**config.mk**
```make
export PLATFORM = ihp-sg13g2
export DESIGN_NAME = bmp_loader_flat
export DESIGN_NICKNAME = d
export VERILOG_FILES = /design/src/rtl/bmp_loader_if.sv /design/src/rtl/bmp_loader.sv /design/src/flat_wrapper.sv
export SDC_FILE = /design/constraint.sdc
export NUM_CORES = 1
export LEC_CHECK = 0
export BUFFER_PORTS_ARGS = -buffer_cell sg13g2_buf_4
export CAP_MARGIN = 20
export CORE_AREA = 24 24 178 181
export DETAILED_ROUTE_END_ITERATION = 12
export DIE_AREA = 0 0 202 205
export GPL_ROUTABILITY_DRIVEN = 0
export PLACE_DENSITY = 0.62
export SLEW_MARGIN = 20
export SYNTH_ARGS = -nofsm -noshare
export SYNTH_HDL_FRONTEND = slang
export SYNTH_SLANG_ARGS = --single-unit
export TNS_END_PERCENT = 1
```
**constraint.sdc**
```tcl
create_clock -name clk_sys -period 3.9 [get_ports clk_sys]
set_input_delay 0.39 -clock clk_sys [delete_from_list [all_inputs] [get_ports clk_sys]]
set_output_delay 0.39 -clock clk_sys [all_outputs]
set_load 0.05 [all_outputs]
```
**src/rtl/bmp_loader_if.sv**
```systemverilog
// SDRAM write port used by bmp_loader: toggle request/acknowledge handshake plus the word address, byte strobes and data.
interface bmp_loader_if #(
  parameter int ADDR_W = 24
);
  logic              port_req;
  logic              port_ack;
  logic [ADDR_W-2:0] port_a;
  logic [1:0]        port_ds;
  logic [15:0]       port_d;
  logic              port_we;

  modport master (
    output port_req, port_a, port_ds, port_d, port_we,
    input  port_ack
  );

  modport slave (
    input  port_req, port_a, port_ds, port_d, port_we,
    output port_ack
  );
endinterface

```
**src/rtl/bmp_loader.sv**
```systemverilog
// Streams a 32-bpp BMP file from the ioctl download port, validates its header
// and writes the pixel bytes to SDRAM through a toggle-handshake write port.
module bmp_loader #(
  parameter int ADDR_W = 24
) (
  input  logic         clk_sys,
  input  logic         reset,
  input  logic         ioctl_download,
  input  logic         ioctl_wr,
  input  logic [24:0]  ioctl_addr,
  input  logic [7:0]   ioctl_dout,
  bmp_loader_if.master sdram,
  output logic         bmp_valid,
  output logic         bmp_error,
  output logic [11:0]  bmp_width,
  output logic [11:0]  bmp_height,
  output logic         busy
);

  typedef enum logic [2:0] {IDLE, HEADER, PIXELS, DONE, ERROR} state_t;

  state_t            state_q, state_d;
  logic              download_q;
  logic [23:0]       offset_q, offset_d;
  logic [11:0]       width_q, width_d;
  logic [11:0]       height_q, height_d;
  logic              valid_q, valid_d;
  logic              error_q, error_d;
  logic              busy_q, busy_d;
  logic              port_req_q, port_req_d;
  logic [ADDR_W-2:0] port_a_q, port_a_d;
  logic [1:0]        port_ds_q, port_ds_d;
  logic [15:0]       port_d_q, port_d_d;
  logic              port_we_q, port_we_d;

  state_t            state_cur;
  logic              dl_rise;
  logic              pending;
  logic [ADDR_W-1:0] pix_addr;

  always_comb begin
    state_d   = state_q;
    offset_d  = offset_q;
    width_d   = width_q;
    height_d  = height_q;
    valid_d   = valid_q;
    error_d   = error_q;
    port_req_d = port_req_q;
    port_a_d  = port_a_q;
    port_ds_d = port_ds_q;
    port_d_d  = port_d_q;

    dl_rise  = ioctl_download & ~download_q;
    pending  = port_req_q != sdram.port_ack;
    pix_addr = ADDR_W'(ioctl_addr - {1'b0, offset_q});

    // A new download restarts the loader; a byte strobed on the same edge is
    // handled as the first header byte of that new download.
    state_cur = state_q;
    if (dl_rise) begin
      state_cur = HEADER;
      state_d   = HEADER;
      valid_d   = 1'b0;
      error_d   = 1'b0;
      width_d   = '0;
      height_d  = '0;
      offset_d  = '0;
    end

    case (state_cur)
      HEADER: begin
        if (!ioctl_download) begin
          state_d = ERROR;
        end else if (ioctl_wr) begin
          case (ioctl_addr)
            25'd0:  if (ioctl_dout != 8'h42) state_d = ERROR;
            25'd1:  if (ioctl_dout != 8'h4D) state_d = ERROR;
            25'd10: offset_d[7:0]   = ioctl_dout;
            25'd11: offset_d[15:8]  = ioctl_dout;
            25'd12: offset_d[23:16] = ioctl_dout;
            25'd13: if (ioctl_dout != 8'h00) state_d = ERROR;
            25'd18: width_d[7:0]   = ioctl_dout;
            25'd19: width_d[11:8]  = ioctl_dout[3:0];
            25'd22: height_d[7:0]  = ioctl_dout;
            25'd23: height_d[11:8] = ioctl_dout[3:0];
            25'd28: if (ioctl_dout != 8'd32) state_d = ERROR;
            25'd29: state_d = (offset_d < 24'd30) ? ERROR : PIXELS;
            default: ;
          endcase
        end
      end

      PIXELS: begin
        // After the download window closes, the last write must be acknowledged
        // before the image can be declared complete.
        if (!ioctl_download) begin
          if (!pending) state_d = DONE;
        end else if (ioctl_wr) begin
          if (pending) begin
            state_d = ERROR;
          end else if (ioctl_addr >= {1'b0, offset_q}) begin
            port_req_d = ~port_req_q;
            port_a_d   = pix_addr[ADDR_W-1:1];
            port_ds_d  = {pix_addr[0], ~pix_addr[0]};
            port_d_d   = {ioctl_dout, ioctl_dout};
          end
        end
      end

      default: ;
    endcase

    if (state_d == ERROR) error_d = 1'b1;
    if (state_d == DONE)  valid_d = 1'b1;
    port_we_d = state_d == PIXELS;
    busy_d    = (state_d == HEADER) || (state_d == PIXELS);
  end

  // Reset re-aligns the request toggle with the acknowledge so nothing is left pending.
  always_ff @(posedge clk_sys) begin
    if (reset) begin
      state_q    <= IDLE;
      download_q <= 1'b0;
      offset_q   <= '0;
      width_q    <= '0;
      height_q   <= '0;
      valid_q    <= 1'b0;
      error_q    <= 1'b0;
      busy_q     <= 1'b0;
      port_req_q <= sdram.port_ack;
      port_a_q   <= '0;
      port_ds_q  <= '0;
      port_d_q   <= '0;
      port_we_q  <= 1'b0;
    end else begin
      state_q    <= state_d;
      download_q <= ioctl_download;
      offset_q   <= offset_d;
      width_q    <= width_d;
      height_q   <= height_d;
      valid_q    <= valid_d;
      error_q    <= error_d;
      busy_q     <= busy_d;
      port_req_q <= port_req_d;
      port_a_q   <= port_a_d;
      port_ds_q  <= port_ds_d;
      port_d_q   <= port_d_d;
      port_we_q  <= port_we_d;
    end
  end

  assign sdram.port_req = port_req_q;
  assign sdram.port_a   = port_a_q;
  assign sdram.port_ds  = port_ds_q;
  assign sdram.port_d   = port_d_q;
  assign sdram.port_we  = port_we_q;
  assign bmp_valid      = valid_q;
  assign bmp_error      = error_q;
  assign bmp_width      = width_q;
  assign bmp_height     = height_q;
  assign busy           = busy_q;

endmodule

```
**src/flat_wrapper.sv**
```systemverilog
// flat-port wrapper written by rule: the top's interface ports become plain ports
module bmp_loader_flat 
#(
  parameter int ADDR_W = 24
)
  (clk_sys, reset, ioctl_download, ioctl_wr, ioctl_addr, ioctl_dout, bmp_valid, bmp_error, bmp_width, bmp_height, busy, sdram_port_req, sdram_port_a, sdram_port_ds, sdram_port_d, sdram_port_we, sdram_port_ack);
  bmp_loader_if #(.ADDR_W(ADDR_W)) sdram_i ();
  input  logic clk_sys;
  input  logic reset;
  input  logic ioctl_download;
  input  logic ioctl_wr;
  input  logic [24:0] ioctl_addr;
  input  logic [7:0] ioctl_dout;
  output logic bmp_valid;
  output logic bmp_error;
  output logic [11:0] bmp_width;
  output logic [11:0] bmp_height;
  output logic busy;
  output wire logic [$bits(sdram_i.port_req)-1:0] sdram_port_req;
  output wire logic [$bits(sdram_i.port_a)-1:0] sdram_port_a;
  output wire logic [$bits(sdram_i.port_ds)-1:0] sdram_port_ds;
  output wire logic [$bits(sdram_i.port_d)-1:0] sdram_port_d;
  output wire logic [$bits(sdram_i.port_we)-1:0] sdram_port_we;
  input wire logic [$bits(sdram_i.port_ack)-1:0] sdram_port_ack;
  assign sdram_port_req = sdram_i.port_req;
  assign sdram_port_a = sdram_i.port_a;
  assign sdram_port_ds = sdram_i.port_ds;
  assign sdram_port_d = sdram_i.port_d;
  assign sdram_port_we = sdram_i.port_we;
  assign sdram_i.port_ack = sdram_port_ack;
  bmp_loader #(.ADDR_W(ADDR_W)) u_core (.clk_sys(clk_sys), .reset(reset), .ioctl_download(ioctl_download), .ioctl_wr(ioctl_wr), .ioctl_addr(ioctl_addr), .ioctl_dout(ioctl_dout), .sdram(sdram_i), .bmp_valid(bmp_valid), .bmp_error(bmp_error), .bmp_width(bmp_width), .bmp_height(bmp_height), .busy(busy));
endmodule
```
-- After elaboration in Yosys (flattened, before gate mapping)
Cells that the tools add are included.
- flip-flop bits (word level): 98
- input bits: 38
- output and inout bits: 70
- add/sub/neg operators: 1
- order comparisons: 2
- equal/unequal tests: 22
- multiplexer cells: 42
- bitwise operators: 5
- reductions and logical operators: 11
- operator list (operator ; count):
    25-bit by 5-bit == test with 1-bit output (second input constant) ; 6
    25-bit by 4-bit == test with 1-bit output (second input constant) ; 4
    12-bit two-way mux ; 8
    24-bit two-way mux ; 4
    8-bit two-way mux ; 5
    3-bit two-way mux ; 12
    25-bit by 1-bit == test with 1-bit output (second input constant) ; 1
    25-bit by 24-bit greater-or-equal comparator with 1-bit output ; 1
    25-bit zero test ; 1
    24-bit by 5-bit < comparator with 1-bit output (second input constant) ; 1
    24-bit subtractor ; 1
    8-bit by 7-bit inequality test with 1-bit output (second input constant) ; 2
    3-bit case mux with 5 select lines ; 1
    2-bit nonzero test ; 6
    5-bit AND reduction ; 2
    3-bit by 2-bit == test with 1-bit output (second input constant) ; 3
    1-bit two-way mux ; 9
    4-bit two-way mux ; 2
    8-bit by 6-bit inequality test with 1-bit output (second input constant) ; 1
    8-bit nonzero test ; 1
    3-bit by 1-bit == test with 1-bit output (second input constant) ; 2
    3-bit case mux with 2 select lines ; 1
    1-bit inverter ; 4
    3-bit == test (second input constant) ; 1
    other kinds (4) ; 4

-- Logic depth before layout (Yosys ltp)
Gate-level depths: netlist of run 1.
- word-level depth: 11
- mapped depth: 15
- mapped depth without buffers: 10

-- Least setup slack after synthesis of run 1
No wires, ideal clock.
- path type: input -> register
- start point: input port ioctl_addr[0]
- end point: register u_core.port_a_q[7] (netlist: u_core.sdram.port_a[7])
- library setup time: 0.126 ns
- arrival time: 1.858 ns
- slack: 1.916 ns
- stages: 15
- path buffers: 5
- cells stage by stage: buf_8 -> nand2b_2 -> o21ai_1 -> a221oi_1 -> buf_4 -> o21ai_1 -> nand4_1 -> buf_4 -> a22oi_1 -> o21ai_1 -> and2_1 -> buf_8 -> buf_16 -> o21ai_1 -> a21oi_1
- longest elaborated chain between the ends: 2
- elaborated cells on any way between the ends: 3
- classes of those cells: add/sub: 1; order compare: 1; reduce/logical: 1
- ends and longest elaborated chain (item ; line ; text):
    start: declaration ; flat_wrapper.sv:12 ; input logic [24:0] ioctl_addr;
    25-bit by 24-bit greater-or-equal comparator with 1-bit output ; bmp_loader.sv:101 ; end else if (ioctl_addr >= {1'b0, offset_q}) begin
    5-bit AND reduction (no line) ; -- ;
    end signal: assignment ; bmp_loader.sv:145 ; port_a_q <= port_a_d;
    end: declaration ; bmp_loader.sv:31 ; logic [ADDR_W-2:0] port_a_q, port_a_d;
Parallel ways exist; a longest one is shown, timed or not.
A chain may end at the register's enable or synchronous reset.

-- Worst setup path after layout of run 1
- start point: register u_core.offset_q[8]
- end point: register u_core.port_d_q[7] (netlist: u_core.sdram.port_d[7])
- longest elaborated chain between the ends: 2
- ends and longest elaborated chain (item ; line ; text):
    start: declaration ; bmp_loader.sv:24 ; logic [23:0] offset_q, offset_d;
    start signal: assignment ; bmp_loader.sv:138 ; offset_q <= offset_d;
    25-bit by 24-bit greater-or-equal comparator with 1-bit output ; bmp_loader.sv:101 ;
    5-bit AND reduction (no line) ; -- ;
    end signal: assignment ; bmp_loader.sv:147 ; port_d_q <= port_d_d;
    end: declaration ; bmp_loader.sv:33 ; logic [15:0] port_d_q, port_d_d;
Every way passes these cells.

==> results of run 1 <==
[synthesized netlist by cell type]
master,instances,share of area (%)
xor2_1,10,1.4
nand4_1,7,0.73
a221oi_1,10,1.4
tiehi,1,0.070
a21oi_2,1,0.14
nor4_1,17,1.8
buf_16,2,0.87
dfrbpq_1,90,42
a22oi_1,5,0.52
buf_8,6,1.4
nand3b_1,5,0.61
nand2b_1,20,1.7
nand2_2,1,0.10
buf_1,48,3.3
nor2b_1,20,1.7
nand2b_2,2,0.28
buf_4,3,0.42
and3_1,4,0.49
and2_1,12,1.0
nor3_1,27,2.4
a21o_1,2,0.24
nor2_2,8,0.84
a21oi_1,96,8.4
nand2_1,124,8.6
nand3_1,61,5.3
nor2_1,46,3.2
nor3_2,2,0.31
or4_1,3,0.42
or3_1,7,0.85
or2_1,7,0.61
inv_1,33,1.7
xnor2_1,26,3.6
buf_2,4,0.35
o21ai_1,31,2.7
[critical path, delay by kind of cell, from the launching register on]
kind	cells	cell delay, ps
AOI/OAI and AO/OA	4	560
xor gates and xnor gates	1	160
buffers and inverters	3	610
DFF	1	260
and+or+nand+nor	5	860
[through the flow]
stage / std cells / power, mW / setup slack [ps] / hold slack [ps]
global route: 936 / 2.39 / 942 / 113
detailed placement: 913 / 1.40 / 1070 / 291
global placement: 913 / 1.40 / 1150 / 288
finish: 936 / 2.31 / 1290 / 218
CTS: 936 / 2.32 / 1330 / 217
floorplan: 830 / 1.34 / 1920 / 296
[placed cells by master (no fill, tap or decap), types with 3 or more instances in the layout]
master    Yosys  routed
a21oi_1      96      96
o21ai_1      31      31
a22oi_1       5       5
or4_1         3       3
inv_1        33      39
tiehi         1      90
nand3b_1      5       5
nand3_1      61      61
nand2_1     124     124
buf_1        48      39
and3_1        4       4
nor2b_1      20      20
nand2b_1     20      20
nand4_1       7       7
xnor2_1      26      26
nor2_1       46      46
or3_1         7       7
xor2_1       10      10
a221oi_1     10      10
buf_16        2      16
nor3_1       27      27
and2_1       12      12
buf_4         3     107
nor2_2        8       8
or2_1         7       7
nor4_1       17      17
dfrbpq_1     90      90
[cell families (layout without fill, tap and decap cells)]
| group | after synthesis | count (layout) | synth area share, % |
|---|---|---|---|
| other | 1 | 90 | 0.0697 |
| xor gates and xnor gates | 36 | 36 | 5.02 |
| AOI/OAI and AO/OA | 145 | 145 | 13.4 |
| DFF | 90 | 90 | 42.4 |
| buffers and inverters | 96 | 202 | 8.07 |
| and+or+nand+nor | 373 | 373 | 31.1 |
[final cells by class]
cell class	instances	area [um2]
tie	90	653
timing repair buffer	146	1840
inverter	33	180
multi-input combinational	554	5150
fill	1332	10200
sequential	90	4410
clock buffer	17	749
clock inverter	6	32.7
[state kept, by name, indices dropped and copies added, names as in the netlist]
register               cells
u_core.sdram.port_we       1
u_core.sdram.port_d        8
u_core.busy                1
u_core.bmp_error           1
u_core.download_q          1
u_core.sdram.port_req      1
u_core.bmp_valid           1
u_core.sdram.port_ds       2
u_core.bmp_height         12
u_core.bmp_width          12
u_core.state_q             3
u_core.offset_q           24
u_core.sdram.port_a       23
[per-layer routing]
layer,up-vias,track usage [%],wire length [um]
Metal5,-,0,24
Metal4,2,0,971
Metal3,176,13.6,11900
Metal2,2591,20.5,12700
Metal1,2862,-,-
[worst paths after layout]
path | from | end | slack [ps] | depth (start not counted)
worst max-delay path | u_core.offset_q[8] | u_core.sdram.port_d[7] | 1290 | 13
worst min register to register | u_core.sdram.port_a[17] | u_core.sdram.port_a[17] | 290 | 2
worst max register to register | u_core.offset_q[8] | u_core.sdram.port_d[7] | 1290 | 13
worst min-delay path | reset | u_core.sdram.port_a[7] | 220 | 2
[power by group through the flow]
stage | combinational [mW] | sequential [mW] | clock [mW]
2_1_floorplan | 0.0741 | 1.27 | 0
3_3_place_gp | 0.129 | 1.27 | 0
3_5_place_dp | 0.131 | 1.27 | 0
4_1_cts | 0.131 | 1.26 | 0.935
5_1_grt | 0.147 | 1.25 | 0.989
6_report | 0.132 | 1.26 | 0.922
==> summary.md, run 1 <==
| Metric | Value |
|---|---|
| Pin count of the biggest net entering global routing | 17 |
| Final net count | 970 |
| Area Overhead vs Synth | 25.0% |
| Die W | 202 um |
| Initial antenna violation count | 0 |
| Combinational Power Share | approximately 5.7% |
| Worst EP required | between 4000 and 5000 ps |
| Status | finished with violations |
| Final Skew | between 30 and 40 ps |
| Worst setup SP type | flip-flop |
| Max-fanout violation count | 1 |
| Seq pwr share | 54.4% |
| N_diodes | 0 |
| CP Class | reg -> reg |
| CP Capture Type | flip-flop |
| DRT iter0 DRCs | 377 |
| Core Box Area | ~23,000 um2 |
| Crit-path slowest cell | dfrbpq_1 |
| Global-route wire length before repair | 39,200 um |
| Sw frac | 16.8% |
| I/O Pins | 108 |
| Period minus WS final | 2610 ps |
| Max Root-Sink Buffers | 2 |
| Post-detail-place hpwl | 20,700 um |
| Unrepaired setup endpoints after global routing | false |
| Clock latency on the worst-skew pair | 320 ps |
| Final setup fails | 0 |
| FF+latch count, synth | 90 |
| Vias in the first global route | around 5.7k |
| Starting density of the core | approximately 45% |
| Netlist Area Pre-Place | 10,400 um2 |
| WL/cell | roughly 27 um |
| Setup TNS | 0 ps |
| H-tree levels | 4 |
| # hold bufs at CTS | 0 |
| Worst path max stage delay | 260 ps |
| Synthesized area per cell | 14.0 um2 |
| Unique masters post-synth | 34 |
| Root Driver | buf_8 |
| Slew headroom | 78.3% |
| Failing checks | fanout limit |
| Sequential area share after synthesis | ~42% |
| Clock network fraction of design power | 39.9% |
| Worst Tran Pin Value | 543 ps |
| Die area | 41,400 um2 |
| F_max | 383 MHz |
| 1st-pass router iterations | 4 |
| Final Util | 56.0% |
| Crit-path max FO | 8 |
| Gate count of the mapped netlist | 741 |
| Std-Cell Rows | 40 |
| Resize count post-CTS | 0 |
| GRT Resource Usage Total | 8.32% |
| WP data arrival | 2760 ps |
| Total number of vias | 5,631 |
| Internal power | 1.92 mW |
| Max Cap Viol | 0 |
| Total CTS buffers | 17 |
| CTS tree | done |
| Share of post-route cells with drive strength above 1 | around 15% |
| Die H | 205 um |
| CTS sink count | 90 |
| Worst-path clk slew | 30 ps |
| Fin crit share | 66.9% |
| Type of the worst min-delay path | in -> reg |
| Remaining Overflow, GRT | 0 |
| Sw Pwr | 0.388 mW |
| Total wire length | 25,500 um |
| Via/cell ratio | between 6 and 7 |
| Setup bufs post-CTS | 0 |
| Ys Warns | 1 |
| Lkg Pwr | about 700 nW |
| Power Dens Cells | 178 nW/um2 |
| Critical Path Most Common Cell | buf_1 |
| DRC Markers | 0 |
| Tapcells | 0 |
| PortBufs | 107 |
| Max Slew Vio Count | 0 |
| Final Hold Viols | 0 |
| Post-route standard cell area excluding fillers | roughly 13,000 um2 |
| Max IR drop VDD | 2650 uV |
| Crit-path cells | xnor2_1 > nand4_1 > nor4_1 > o21ai_1 > nand4_1 > a22oi_1 > o21ai_1 > and2_1 > buf_1 > buf_1 > buf_1 > nand2_1 > a21oi_1 |
| DP Area | 12,200 um2 |
| Routed Antenna Nets | 0 |
Note: power is estimated with default switching activity, not from simulation.
==> run 2, diff against run 1 <==
--- a/config.mk
+++ b/config.mk
@@ -5,11 +5,12 @@
 export SDC_FILE = /design/constraint.sdc
 export NUM_CORES = 1
 export LEC_CHECK = 0
+export ABC_AREA = 1
 export BUFFER_PORTS_ARGS = -buffer_cell sg13g2_buf_4
 export CAP_MARGIN = 20
-export CORE_AREA = 24 24 178 181
+export CORE_AREA = 24 24 177 180
 export DETAILED_ROUTE_END_ITERATION = 12
-export DIE_AREA = 0 0 202 205
+export DIE_AREA = 0 0 201 204
 export GPL_ROUTABILITY_DRIVEN = 0
 export PLACE_DENSITY = 0.62
 export SLEW_MARGIN = 20
==> constraint.sdc (replaced) <==
create_clock -name clk_sys -period 2.45 [get_ports clk_sys]
set_input_delay 0.245 -clock clk_sys [delete_from_list [all_inputs] [get_ports clk_sys]]
set_output_delay 0.245 -clock clk_sys [all_outputs]
set_load 0.05 [all_outputs]
==> run 2 against run 1 <==
The flow still finishes with violations (fanout limit). Sequential cell count stayed put. Clock skew is 27 ps lower. Largest power group unchanged. Critical path type unchanged. Worst setup slack worse by 1100 ps. Highest routed layer unchanged. Sequential power is 59% higher. Critical endpoint is now u_core.sdram.port_a[0].
==> summary.md, run 2 <==
| Metric | Value |
|---|---|
| Die W | 201 um (-0.50%) |
| Hold path startpoint | sdram_port_ack |
| CP Class | reg -> reg |
| DRT iter0 DRCs | 292 (-23%) |
| Remaining Overflow, GRT | 0 (unchanged) |
| Max IR drop VDD | 10,100 uV (+280%) |
| Slew headroom | 86.6% (+8.3 points) |
| GRT Resource Usage Total | 7.53% (-0.79 points) |
| Netlist Area Pre-Place | 10,300 um2 (-0.99%) |
| XOR/XNOR Fraction of Synth Area | 3.38% (-1.6 points) |
| Post-detail-place hpwl | 18,600 um (-10%) |
| Power Dens Cells | 273 nW/um2 (+54%) |
| Crit-path slowest cell | dfrbpq_2 |
| Crit-path max FO | 8 (unchanged) |
| Commonest cells after routing, fill and taps aside | 154 x nand2_1, 109 x buf_4, 90 x tiehi |
| DP Area | 12,500 um2 (+2.6%) |
| Max Cap Viol | 0 (unchanged) |
| Synthesized area per cell | 13.4 um2 (-4.6%) |
| Area Overhead vs Synth | 31.4% |
| Yosys top cell by area | dfrbpq_1 |
| CTS sink count | 90 (unchanged) |
| Worst EP required | 2620 ps (-1430 ps) |
| Core Box Area | 23,100 um2 (-0.62%) |
| WP data arrival | 2410 ps (-350 ps) |
| Most used flip-flop cell after synthesis | dfrbpq_1 |
| CP Capture Type | flip-flop |
| CP endpoint | u_core.sdram.port_a[0] |
| Register area | 4410 um2 (about the same) |
| Post-route standard cell area excluding fillers | 13,500 um2 (+4.1%) |
| Failing checks | fanout limit |
| Critical Path Most Common Cell | nand2_2 |
| # hold bufs at CTS | 0 (unchanged) |
| F_max | 446 MHz (+16%) |
| Ys Warns | 1 (unchanged) |
| 1st-pass router iterations | 4 (unchanged) |
| FF+latch count, synth | 90 (unchanged) |
| Post-synth top area share | 42.8% (+0.42 points) |
| Post-synthesis compound-gate area fraction | 12.2% (-1.2 points) |
| Final setup fails | 0 (unchanged) |
| Final Util | 58.7% (+2.6 points) |
| Clock latency on the worst-skew pair | 300 ps (-20 ps) |
| Initial antenna violation count | 0 (unchanged) |
| Total wire length | 22,900 um (-10%) |
| Tapcells | 0 (unchanged) |
| Top reg by flops | u_core.offset_q |
| Worst setup SP type | flip-flop |
| Lkg Pwr | 671 nW (-5.0%) |
| Std-Cell Rows | 40 (unchanged) |
| N_diodes | 0 (unchanged) |
| CTS tree | done |
| Crit. Startpoint | u_core.offset_q[0] |
| Largest family of logic cells by synthesized area | simple AND/OR/NAND/NOR gates |
| Die area | 41,000 um2 (-0.98%) |
| Sequential area share after synthesis | 42.8% (+0.42 points) |
| Simple-gate share of the synthesized area | 32.6% (+1.5 points) |
| Status | finished with violations |
| RR Endpoint | u_core.sdram.port_a[0] |
| WL/cell | 22.5 um (-18%) |
| Via/cell ratio | 5.36 (-11%) |
| Final net count | 1,054 (+8.7%) |
| I/O Pins | 108 (unchanged) |
| Period minus WS final | 2240 ps (-366 ps) |
| Post-synthesis mux area share | 0% (unchanged) |
| DRC Markers | 0 (unchanged) |
| H-tree levels | 4 (unchanged) |
| Die H | 204 um (-0.49%) |
| Worst path max stage delay | 200 ps (-60 ps) |
| Commonest non-fill, non-tap cell in the layout | nand2_1 |
| Final Skew | 5.43 ps (-26.7 ps) |
| Type of the worst min-delay path | in -> reg |
| Share of post-route cells with drive strength above 1 | 21.5% (+6.7 points) |
| Vias in the first global route | 5,510 (-3.2%) |
| Largest register FFs | 24 (unchanged) |
| Setup TNS | 0 ps (unchanged) |
| Max-fanout violation count | 1 (unchanged) |
| Count leader, synth | nand2_1 |
| R2R depth | 29 (+16) |
| Global-route wire length before repair | 35,200 um (-10%) |
| Fillcell total | 1,331 (-0.075%) |
| Max Root-Sink Buffers | 2 (unchanged) |
| PortBufs | 107 (unchanged) |
| Worst Tran Pin Value | 335 ps (-208 ps) |
| Gate count of the mapped netlist | 769 (+3.8%) |
| Worst-path clk slew | 30 ps (about the same) |
| Unique masters post-synth | 30 (-12%) |
| Max Slew Vio Count | 0 (unchanged) |
| Unrepaired setup endpoints after global routing | true |
| Pin count of the biggest net entering global routing | 17 (unchanged) |
| Multi-input gate area | 4990 um2 (-3.2%) |
| Fin crit share | 91.5% (+25 points) |
| Final Hold Viols | 0 (unchanged) |
| Root Driver | buf_8 |
| Routed Antenna Nets | 0 (unchanged) |
| Starting density of the core | 44.6% (-0.17 points) |
| RR Startpoint | u_core.offset_q[0] |
| Total number of vias | 5,464 (-3.0%) |
| Most frequent cells after synthesis | 160 x nand2_1, 90 x dfrbpq_1, 81 x nor2_1 |
| Hold WS | 160 ps (-57.2 ps) |
| Top cells by area, synth | dfrbpq_1 43%, nand2_1 11%, a21oi_1 6.8% |
| R2r setup slk | 210 ps (-1080 ps) |
| Total CTS buffers | 17 (unchanged) |
==> run 2: worst max-delay path, delay by kind of cell, from the launching register on <==
family                 cells  cell delay [ps]
AND/OR/NAND/NOR           25             1500
AO/OA/AOI/OAI              2              210
buffers and inverters      2              200
flip-flops                 1              200
==> run 2: per-stage QoR <==
stage / setup WS [ps] / std cells / total power, mW
after floorplan: 326 / 858 / 2.17
final: 208 / 1020 / 3.70
after global routing: -32.0 / 1020 / 3.80
after CTS: 30.7 / 1008 / 3.71
after global placement: 46.1 / 985 / 2.25
after detailed placement: -57.9 / 985 / 2.25
==> run 2: repair_timing <==
item / CTS / global route
endpoints found under the setup margin: 0 / 34
gates resized for setup: 0 / 26
setup buffers: 0 / 13
==> run 2: per-layer routing <==
| layer | GRT usage (%) | vias to the layer above | wire length, um |
|---|---|---|---|
| Metal5 | 0 | - | 13 |
| Metal4 | 0.160 | 4 | 872 |
| Metal3 | 11.9 | 154 | 9860 |
| Metal2 | 18.7 | 2375 | 12200 |
| Metal1 | - | 2931 | - |
==> run 2: worst min path at each step <==
| stage | end | slack, ps | cells past startpoint |
|---|---|---|---|
| 6_report | u_core.sdram.port_req | 160 | 3 |
| 5_1_grt | u_core.sdram.port_req | 150 | 3 |
| 4_1_cts | u_core.sdram.port_req | 150 | 3 |
| 3_5_place_dp | u_core.bmp_width[11] | 290 | 2 |
| 3_3_place_gp | u_core.bmp_width[11] | 290 | 2 |
| 2_1_floorplan | u_core.offset_q[2] | 290 | 2 |
==> run 2: logic make-up after synthesis <==
group / Yosys count
and+or+nand+nor: 401
buffers and inverters: 117
xor gates and xnor gates: 24
AOI/OAI and AO/OA: 136
other: 1
DFF: 90
==> run 2: area by class of cell <==
type,count,area share [%]
tie,90,4.83
timing repair buffer,185,17.0
sequential,90,32.6
multi-input combinational,561,36.8
clock buffer,17,5.54
clock inverter,6,0.241
inverter,71,3.00
==> run 2: where the power goes <==
| group | internal (mW) | total [mW] | switching (mW) |
|---|---|---|---|
| Combinational | 0.0879 | 0.238 | 0.150 |
| Clock | 0.985 | 1.46 | 0.473 |
| Sequential | 2.00 | 2.00 | 0.00269 |
==> run 3, diff against run 2 <==
--- a/config.mk
+++ b/config.mk
@@ -12,7 +12,7 @@
 export DETAILED_ROUTE_END_ITERATION = 12
 export DIE_AREA = 0 0 201 204
 export GPL_ROUTABILITY_DRIVEN = 0
-export PLACE_DENSITY = 0.62
+export PLACE_DENSITY = 0.66
 export SLEW_MARGIN = 20
 export SYNTH_ARGS = -nofsm -noshare
 export SYNTH_HDL_FRONTEND = slang
==> run 3 against run 2 <==
The flow still finishes with violations (fanout limit). Global-route usage fell by 0.29 points. First-iteration DRC count decreased by 21%. Clock-buffer cell count is the same. Cell count is essentially flat. Hold slack worse by 5.6 ps. Sequential power hardly changed. Critical path type unchanged. Power fell by 0.41%. Sequential share of layout area rose by 0.16 points. Largest power group unchanged. Fmax decreased by 1.2%. Via count shrank 2.9%. Sequential cell count is the same. Die area unchanged.
==> summary.md, run 3 (synthesis results as in run 2) <==
| Metric | Value |
|---|---|
| Top delay family on crit path | simple AND/OR/NAND/NOR gates |
| Max Slew Vio Count | 0 (unchanged) |
| N_diodes | 0 (unchanged) |
| Total wire length | 21,600 um (-5.7%) |
| Total number of vias | 5,304 (-2.9%) |
| Routed Antenna Nets | 0 (unchanged) |
| Total CTS buffers | 17 (unchanged) |
| Lkg Pwr | 672 nW (about the same) |
| CP Capture Type | flip-flop |
| WP data arrival | 2460 ps (+50 ps) |
| Critical path buffers and inverters | 2 (unchanged) |
| Post-detail-place hpwl | 17,600 um (-5.2%) |
| Pin count of the biggest net entering global routing | 17 (unchanged) |
| Max-fanout violation count | 1 (unchanged) |
| DP Area | 12,600 um2 (+0.30%) |
| F_max | 441 MHz (-1.2%) |
| Largest register FFs | 24 (unchanged) |
| Power Dens Cells | 273 nW/um2 (about the same) |
| Max IR drop VDD | 6660 uV (-34%) |
| Final setup fails | 0 (unchanged) |
| Tapcells | 0 (unchanged) |
| Max Root-Sink Buffers | 2 (unchanged) |
| Vias in the first global route | 5,402 (-2.0%) |
| Crit-path max FO | 6 (-2) |
| Share of post-route cells with drive strength above 1 | 20.4% (-1.1 points) |
| Slew headroom | 87.7% (+1.0 points) |
| Area Overhead vs Synth | 30.8% |
| Final net count | 1,053 (-0.095%) |
| Commonest cells after routing, fill and taps aside | 160 x nand2_1, 112 x buf_4, 90 x tiehi |
| Max Cap Viol | 0 (unchanged) |
| Worst EP required | 2640 ps (+20 ps) |
| Worst-path clk slew | 30 ps (about the same) |
| Starting density of the core | 44.6% (unchanged) |
| 1st-pass router iterations | 4 (unchanged) |
| WL Metal3 | 10,000 um (+1.8%) |
| Failing checks | fanout limit |
| Period minus WS final | 2270 ps (+26.9 ps) |
| H-tree levels | 4 (unchanged) |
| Status | finished with violations |
| Initial antenna violation count | 0 (unchanged) |
| Via/cell ratio | 5.21 (-2.8%) |
| Unrepaired setup endpoints after global routing | true |
| Final Hold Viols | 0 (unchanged) |
| DRT iter0 DRCs | 232 (-21%) |
| DRC Markers | 0 (unchanged) |
| Fin crit share | 92.6% (+1.1 points) |
| Critical Path Most Common Cell | nand2_2 |
| Die area | 41,000 um2 (unchanged) |
| CTS tree | done |
| Remaining Overflow, GRT | 0 (unchanged) |
| Die W | 201 um (unchanged) |
| Worst Tran Pin Value | 309 ps (-25.5 ps) |
| Top reg by flops | u_core.offset_q |
| Crit-path slowest cell | dfrbpq_2 |
| Die H | 204 um (unchanged) |
| Global-route wire length before repair | 33,600 um (-4.3%) |
| Core Box Area | 23,100 um2 (unchanged) |
| GRT Resource Usage Total | 7.24% (-0.29 points) |
| Total power | 3.68 mW (-0.41%) |
| I/O Pins | 108 (unchanged) |
| Worst path max stage delay | 200 ps (about the same) |
| Commonest non-fill, non-tap cell in the layout | nand2_1 |
| WL Metal2 | 11,100 um (-8.9%) |
| CP Class | reg -> reg |
| Root Driver | buf_8 |
| CTS sink count | 90 (unchanged) |
| WL/cell | 21.2 um (-5.6%) |
| Post-route standard cell area excluding fillers | 13,500 um2 (-0.50%) |
| PortBufs | 107 (unchanged) |
| Std-Cell Rows | 40 (unchanged) |
| Worst setup SP type | flip-flop |
| Type of the worst min-delay path | in -> reg |
| Routed wl Metal4 | 497 um (-43%) |
| Clock latency on the worst-skew pair | 300 ps (about the same) |
| Final Skew | 10.1 ps (+4.62 ps) |
run 3: metal layers:
metal | global-route usage [%] | share of wire, %
Metal3 | 12.4 | 46
Metal5 | 0 | 0
Metal4 | 0 | 2.3
Metal2 | 17.0 | 51
run 3: where the power goes:
part           total, mW  internal [mW]  switching, mW
Combinational      0.233         0.0871          0.146
Clock               1.45          0.985          0.463
Sequential          2.00           2.00        0.00246
run 3: what timing repair did:
item | CTS | global route
setup buffers | 0 | 4
gates resized for setup | 0 | 13
setup endpoints to repair | 0 | 31
hold buffers | 0 | 0
run 3: final cells by class:
type                            instances  area [um2]
Timing Repair Buffer                  184        2260
Fill cell                            1342        9610
Sequential cell                        90        4410
Multi-Input combinational cell        561        4960
Tie cell                               90         653
Clock inverter                          6        32.7
Inverter                               71         405
Clock buffer                           17         749
run 3: metrics by stage:
stage          utilization [%]  setup WS, ps  cells  setup TNS, ps  hold WS (ps)
2_1_floorplan                -           326    858              0           288
3_3_place_gp              54.5          74.3    992              0           294
3_5_place_dp              54.5          15.9    992              0           289
4_1_cts                   57.9           141   1015              0           143
5_1_grt                   58.4         -18.3   1019          -99.0           127
6_report                  58.4           181   1019              0           155
run 3: tightest hold or removal path, cell delays in order:
cell and delay, ps:
buf_4 60, nand2_1 30, nand3_1 80
run 3: worst paths after layout:
path | cells past startpoint | to | from | slack, ps
setup / recovery | 30 | u_core.sdram.port_a[20] | u_core.offset_q[0] | 180
hold / removal | 3 | u_core.sdram.port_req | sdram_port_ack | 150
setup reg to reg | 30 | u_core.sdram.port_a[20] | u_core.offset_q[0] | 180
hold reg to reg | 2 | u_core.bmp_error | u_core.bmp_error | 300
